$ cat config.mk
export PLATFORM = asap7
export DESIGN_NAME = rsu_param_responder
export DESIGN_NICKNAME = d
export VERILOG_FILES = /design/src/rtl/rsu_param_responder.sv
export SDC_FILE = /design/constraint.sdc
export NUM_CORES = 1
export LEC_CHECK = 0
export BUFFER_PORTS_ARGS = -buffer_cell BUFx2_ASAP7_75t_R
export CAP_MARGIN = 20
export CORE_UTILIZATION = 67
export CORNER = BC
export DETAILED_ROUTE_END_ITERATION = 8
export PLACE_DENSITY_LB_ADDON = 0.05
export SETUP_SLACK_MARGIN = 15.0
export SKIP_LAST_GASP = 1
export SYNTH_ARGS = -nofsm -noshare
export SYNTH_HDL_FRONTEND = slang
export SYNTH_SLANG_ARGS = --single-unit
$ cat constraint.sdc
# times in ps, capacitances in fF
create_clock -name AClkH -period 1325 [get_ports AClkH]
set_clock_uncertainty 10 [all_clocks]
set_input_delay 66.25 -clock AClkH [delete_from_list [all_inputs] [get_ports AClkH]]
set_output_delay 66.25 -clock AClkH [all_outputs]
set_load 0.5 [all_outputs]
$ cat src/rtl/rsu_param_responder.sv
// Update-core emulation: parameter read/write port, reconfiguration and watchdog fallback over current/previous/input sets.
// Every access or reconfig holds ABusy for CBusyLat cycles; strobes and rising edges seen outside IDLE are dropped.
module rsu_param_responder #(
  parameter int unsigned CBusyLat     = 4,
  parameter int unsigned CWdogLen     = 20,
  parameter logic [29:0] CFactoryAddr = 30'h0
) (
  input  logic        AClkH,
  input  logic        AResetH,
  input  logic        AReadParam,
  input  logic        AWriteParam,
  input  logic [2:0]  AParam,
  input  logic [1:0]  AReadSource,
  input  logic [31:0] ADataIn,
  output logic [31:0] ADataOut,
  output logic        ABusy,
  input  logic        AReconfig,
  input  logic        AResetTimer,
  output logic        AReconfigReq,
  output logic [31:0] AReconfigAddr,
  output logic        AWdogExpired
);

  typedef enum logic [1:0] {S_IDLE, S_BUSY, S_RECONF} state_t;

  typedef struct packed {
    logic [29:0] addr;
    logic        enable;
    logic [11:0] timeout;
    logic [1:0]  cause;
    logic [1:0]  mode;
  } pset_t;

  localparam logic [3:0] CLastCnt    = 4'(CBusyLat - 1);
  localparam pset_t      CFactorySet = '{addr: CFactoryAddr, enable: 1'b0, timeout: 12'h0,
                                         cause: 2'd0, mode: 2'd0};

  state_t              r_state, w_next;
  logic [3:0]          r_cnt;
  logic                r_is_read;
  logic [2:0]          r_param;
  logic [1:0]          r_src;
  logic [31:0]         r_wdat;
  pset_t               r_cur, r_prev1, r_in, r_prev2;
  logic                r_reconf_d, r_kick_d;
  logic [CWdogLen-1:0] r_wdog;
  logic [31:0]         r_dout;
  logic                r_req, r_wexp;

  logic  w_start_rd, w_start_wr, w_start_rc;
  logic  w_first, w_last, w_commit, w_reconf_rise, w_kick, w_wdog_on, w_expire;
  pset_t w_rd_set, w_commit_set, w_fallback_set;

  function automatic logic [31:0] f_read(input pset_t s, input logic [2:0] p);
    case (p)
      3'd0:    f_read = {28'h0, s.cause, s.mode};
      3'd2:    f_read = {20'h0, s.timeout};
      3'd3:    f_read = {31'h0, s.enable};
      3'd4:    f_read = {s.addr, 2'b00};
      default: f_read = 32'h0;
    endcase
  endfunction

  assign w_reconf_rise = AReconfig & ~r_reconf_d;
  assign w_kick        = AResetTimer & ~r_kick_d;
  assign w_last        = (r_state != S_IDLE) && (r_cnt == 4'd0);
  assign w_first       = (r_state == S_BUSY) && (r_cnt == CLastCnt);
  assign w_commit      = (r_state == S_RECONF) && w_last;
  assign w_wdog_on     = r_cur.enable && (r_cur.mode == 2'd1) && (r_cur.timeout != 12'h0);
  // A reconfig commit in the same cycle takes precedence over a watchdog expiry.
  assign w_expire      = w_wdog_on && (r_wdog[CWdogLen-1 -: 12] >= r_cur.timeout) && !w_commit;

  always_ff @(posedge AClkH or posedge AResetH) begin
    if (AResetH) r_state <= S_IDLE;
    else         r_state <= w_next;
  end

  always_comb begin
    w_next     = r_state;
    w_start_rd = 1'b0;
    w_start_wr = 1'b0;
    w_start_rc = 1'b0;
    case (r_state)
      S_IDLE: begin
        if (AReadParam) begin
          w_start_rd = 1'b1;
          w_next     = S_BUSY;
        end else if (AWriteParam) begin
          w_start_wr = 1'b1;
          w_next     = S_BUSY;
        end else if (w_reconf_rise) begin
          w_start_rc = 1'b1;
          w_next     = S_RECONF;
        end
      end
      S_BUSY, S_RECONF: if (r_cnt == 4'd0) w_next = S_IDLE;
      default: w_next = S_IDLE;
    endcase
  end

  always_comb begin
    w_commit_set         = r_in;
    w_commit_set.mode    = 2'd1;
    w_commit_set.cause   = 2'd1;
    w_fallback_set       = CFactorySet;
    w_fallback_set.cause = 2'd2;
    case (r_src)
      2'd0:    w_rd_set = r_cur;
      2'd1:    w_rd_set = r_prev1;
      2'd2:    w_rd_set = r_in;
      default: w_rd_set = r_prev2;
    endcase
  end

  always_ff @(posedge AClkH or posedge AResetH) begin
    if (AResetH) begin
      r_cnt     <= 4'd0;
      r_is_read <= 1'b0;
      r_param   <= 3'd0;
      r_src     <= 2'd0;
      r_wdat    <= 32'h0;
      r_in      <= CFactorySet;
      r_dout    <= 32'h0;
    end else begin
      if (w_start_rd || w_start_wr || w_start_rc)
        r_cnt <= CLastCnt;
      else if (r_state != S_IDLE && r_cnt != 4'd0)
        r_cnt <= r_cnt - 4'd1;
      if (w_start_rd || w_start_wr) begin
        r_is_read <= w_start_rd;
        r_param   <= AParam;
        r_src     <= AReadSource;
        r_wdat    <= ADataIn;
      end
      // Only the input set is writable; other sources still run the busy sequence.
      if (w_first && !r_is_read && r_src == 2'd2) begin
        case (r_param)
          3'd0: begin
            r_in.mode  <= r_wdat[1:0];
            r_in.cause <= r_wdat[3:2];
          end
          3'd2:    r_in.timeout <= r_wdat[11:0];
          3'd3:    r_in.enable  <= r_wdat[0];
          3'd4:    r_in.addr    <= r_wdat[31:2];
          default: ;
        endcase
      end
      if (r_state == S_BUSY && r_is_read && w_last)
        r_dout <= f_read(w_rd_set, r_param);
    end
  end

  always_ff @(posedge AClkH or posedge AResetH) begin
    if (AResetH) begin
      r_cur      <= CFactorySet;
      r_prev1    <= CFactorySet;
      r_prev2    <= CFactorySet;
      r_reconf_d <= 1'b0;
      r_kick_d   <= 1'b0;
      r_wdog     <= '0;
      r_req      <= 1'b0;
      r_wexp     <= 1'b0;
    end else begin
      r_reconf_d <= AReconfig;
      r_kick_d   <= AResetTimer;
      r_req      <= w_commit | w_expire;
      r_wexp     <= w_expire;
      if (w_commit) begin
        r_prev2 <= r_prev1;
        r_prev1 <= r_cur;
        r_cur   <= w_commit_set;
      end else if (w_expire) begin
        r_prev2 <= r_prev1;
        r_prev1 <= r_cur;
        r_cur   <= w_fallback_set;
      end
      // Saturating counter: it parks at all-ones rather than wrapping back under the timeout.
      if (w_commit || w_expire || w_kick)
        r_wdog <= '0;
      else if (w_wdog_on && !(&r_wdog))
        r_wdog <= r_wdog + {{(CWdogLen-1){1'b0}}, 1'b1};
    end
  end

  assign ABusy         = (r_state != S_IDLE);
  assign ADataOut      = r_dout;
  assign AReconfigReq  = r_req;
  assign AWdogExpired  = r_wexp;
  assign AReconfigAddr = {r_cur.addr, 2'b00};

endmodule

==> flow_summary.ini <==
[global_routing]
grt_use_m3_pct = 27.76
m4_usage_pct = 5.350
grt_pass1_vias = 16710
grt_pass1_wl_um = 8838
grtUsagem2_pct = 37.37
grt_busiest_layer = M2
track_usage_pct = 14.65
grt-ovfl-total = 0
grt_start_max_net_pins = 136

[power_and_ir_drop]
ir_worst_vdd_uv = 5313
power_leakage_nw = 150.2
switching_share_pct = 40.11
p_int_mw = 0.9230
p_sw_mw = 0.6184
combPwrFrac_pct = 52.8
power_density_nw_per_um2 = 5491
seqPwrFrac_pct = 28.7
fin_total_pwr_mw = 1.542
pwr-share-clk_pct = 18.5

[synthesis]
ys_seq_elements = 282
synth_area_um2 = 256.0
yosysUniqueCellTypes = 39
syn_area_per_cell_um2 = 0.1382
yosysSeqAreaShare_pct = 41.76
syn_inst = 1853
synth_top_area_share_pct = 41.76
synthArstFlopShare_pct = 100.0
ys.flop_type = DFFASRHQNx1
synthTopCellsByArea = DFFASRHQNx1, NAND2x1, OA211x2
synth_top_area_cell = DFFASRHQNx1
yosys_warnings = 1

[cts]
clockRootBuffer = BUFx4
cts_sinks = 282
clock_latency_ps = 76
cts_buffers = 35
clkTransAtPathRegs_ps = 12
post_cts_resize_count = 0
clk_path_buf_depth = 3
cts_setup_buffers = 0
cts.htree.levels = 2
tritoncts = done

[timing]
fin_setup_tns_ps = 0
min_period_over_period_pct = 35.71
hold_violations = 0
period_minus_slack_ps = 473.2
slew_headroom_pct = -38.80
whs_ps = 5.530
fin_ws_ps = 851.9
setup_violations = 0
tightest_slew_ps = 444.2
rsz0062_at_grt = no
clock.fmax_mhz = 2113
slew_violations = 78

[route]
drc = 0
wire_per_inst_um = 2.422
vias = 18970
drt-initial-drc-count = 697
wl_um = 5595
drt-pass1-iter-count = 4
ant_nets = 0
avgViaCountPerCell = 8.210

[finish]
stdcell_count = 2310
layout-drive-gt1-share_pct = 27.70
fill_cells = 1938
seq_area_um2 = 106.9
multiInputGateArea_um2 = 127.0
fin_nets = 2186
final_cell_area_um2 = 280.7
syn_to_final_growth_pct = 9.653
antenna_cells = 0
final_core_util_pct = 74.08

[placement]
io_buffers = 107
dp_cells = 2204
placed_area_um2 = 268.1
place_ws_ps = 944.4
hpwl_um = 3489
place.gp.congestion = 0.5861

[floorplanning]
dieWidth_um = 21.55
die_area_um2 = 464.3
start_util_pct = 67.56
num_rows = 72
io_pins = 110
core_um2 = 379.0
fp.dieH_um = 21.55

[critical_path]
worstPathRequired_ps = 1382
path_max_fanout = 124
cp.arrival_ps = 530
critPathLaunchType = register
critical_path_class = reg2reg
cp-end-kind = register

[status]
violations = max-slew violations
outcome = finished with violations

[worst_hold_path]
holdCritPathClass = in2reg

[job]
max_cap_violations = 0
## registers in the layout, indices dropped and copies added (netlist names), 2 cells and up
| signal | flops |
|---|---|
| r_prev1 | 45 |
| r_in | 47 |
| r_state | 2 |
| r_src | 2 |
| AReconfigAddr | 30 |
| r_wdog | 20 |
| r_cnt | 4 |
| ADataOut | 32 |
| r_prev2 | 45 |
| r_param | 3 |
| r_wdat | 32 |
| r_cur | 15 |
## cell usage after synthesis (all sizes together) (2+ instances only)
master / n
DFFASRHQN: 282
NAND2: 228
BUF: 198
INV: 173
AND3: 170
AND2: 144
OA211: 137
OR4: 80
AO21: 72
AOI221: 71
OA21: 54
AOI21: 52
NOR2: 39
AO221: 24
AND4: 22
OAI21: 22
OR3: 22
AOI211: 17
OR2: 10
OAI22: 9
XNOR2: 8
OA22: 3
AO222: 2
AO22: 2
OA222: 2
OR5: 2
## power by group through the flow
stage | sequential, mW | clock [mW] | combinational, mW
4_1_cts | 0.441 | 0.286 | 0.795
3_3_place_gp | 0.444 | 0 | 0.779
5_1_grt | 0.447 | 0.297 | 0.843
6_report | 0.442 | 0.285 | 0.814
2_1_floorplan | 0.431 | 0 | 0.724
3_5_place_dp | 0.446 | 0 | 0.789
## critical path, cell delays in order (launching register included)
cell and delay, ps:
DFFASRHQNx1 60, XNOR2x2 29, AND4x1 27, OAI21x1 18
NOR2x2 47, BUFx6f 39, AOI221x1 53, AND3x1 24
## cell families (layout without fill, tap and decap cells)
logic type,Yosys count,count (layout),synth area share (%)
AND/OR/NAND/NOR,719,719,25.22
AO/OA/AOI/OAI,470,470,23.67
buffers and inverters,371,402,8.748
flip-flops,282,282,41.76
XOR/XNOR,9,9,0.5695
other,2,284,0.03417
## final timing paths
kind                                   start            to  slack [ps]  cells past startpoint
worst min register to register  ADataOut[23]  ADataOut[23]          29                      1
max in group asynchronous            AResetH   r_prev1[23]        1154                      6
worst max-delay path               r_cur[15]   r_prev1[31]         852                      7
min in group asynchronous            AResetH    r_wdat[26]          16                      4
worst max register to register     r_cur[15]   r_prev1[31]         852                      7
worst min-delay path               AReconfig    r_reconf_d           6                      3
## layout by cell type, fill, tap and decap left out, drive strengths merged, types with 3 or more instances in the layout
master and n:
DFFASRHQN 282, TIEHI 282, NAND2 228, BUF 227, INV 175, AND3 170
AND2 144, OA211 137, OR4 80, AO21 72, AOI221 71, OA21 54
AOI21 52, NOR2 39, AO221 24, AND4 22, OAI21 22, OR3 22
AOI211 17, OR2 10, OAI22 9, XNOR2 8, OA22 3
## layout make-up
| class | instances | area share [%] |
|---|---|---|
| inverter | 173 | 2.706 |
| timing repair buffer | 169 | 4.830 |
| tie | 284 | 4.425 |
| clock inverter | 2 | 0.05194 |
| tap | 144 | 1.496 |
| clock buffer | 58 | 3.163 |
| sequential | 282 | 38.08 |
| multi-input combinational | 1198 | 45.25 |
## what timing repair did
action                                 in CTS  in global routing
hold buffers                               43                  2
endpoints found under the hold margin      40                 20
setup endpoints to repair                   0                  0
## routing by layer
metal | vias to the layer above | wire length [µm]
M7 | - | 0
M3 | 1661 | 2661
M1 | 6751 | -
M6 | 0 | 0
M5 | 0 | 105
M2 | 10420 | 1892
M4 | 130 | 936
No activity file was read; power rests on OpenSTA's default activity.
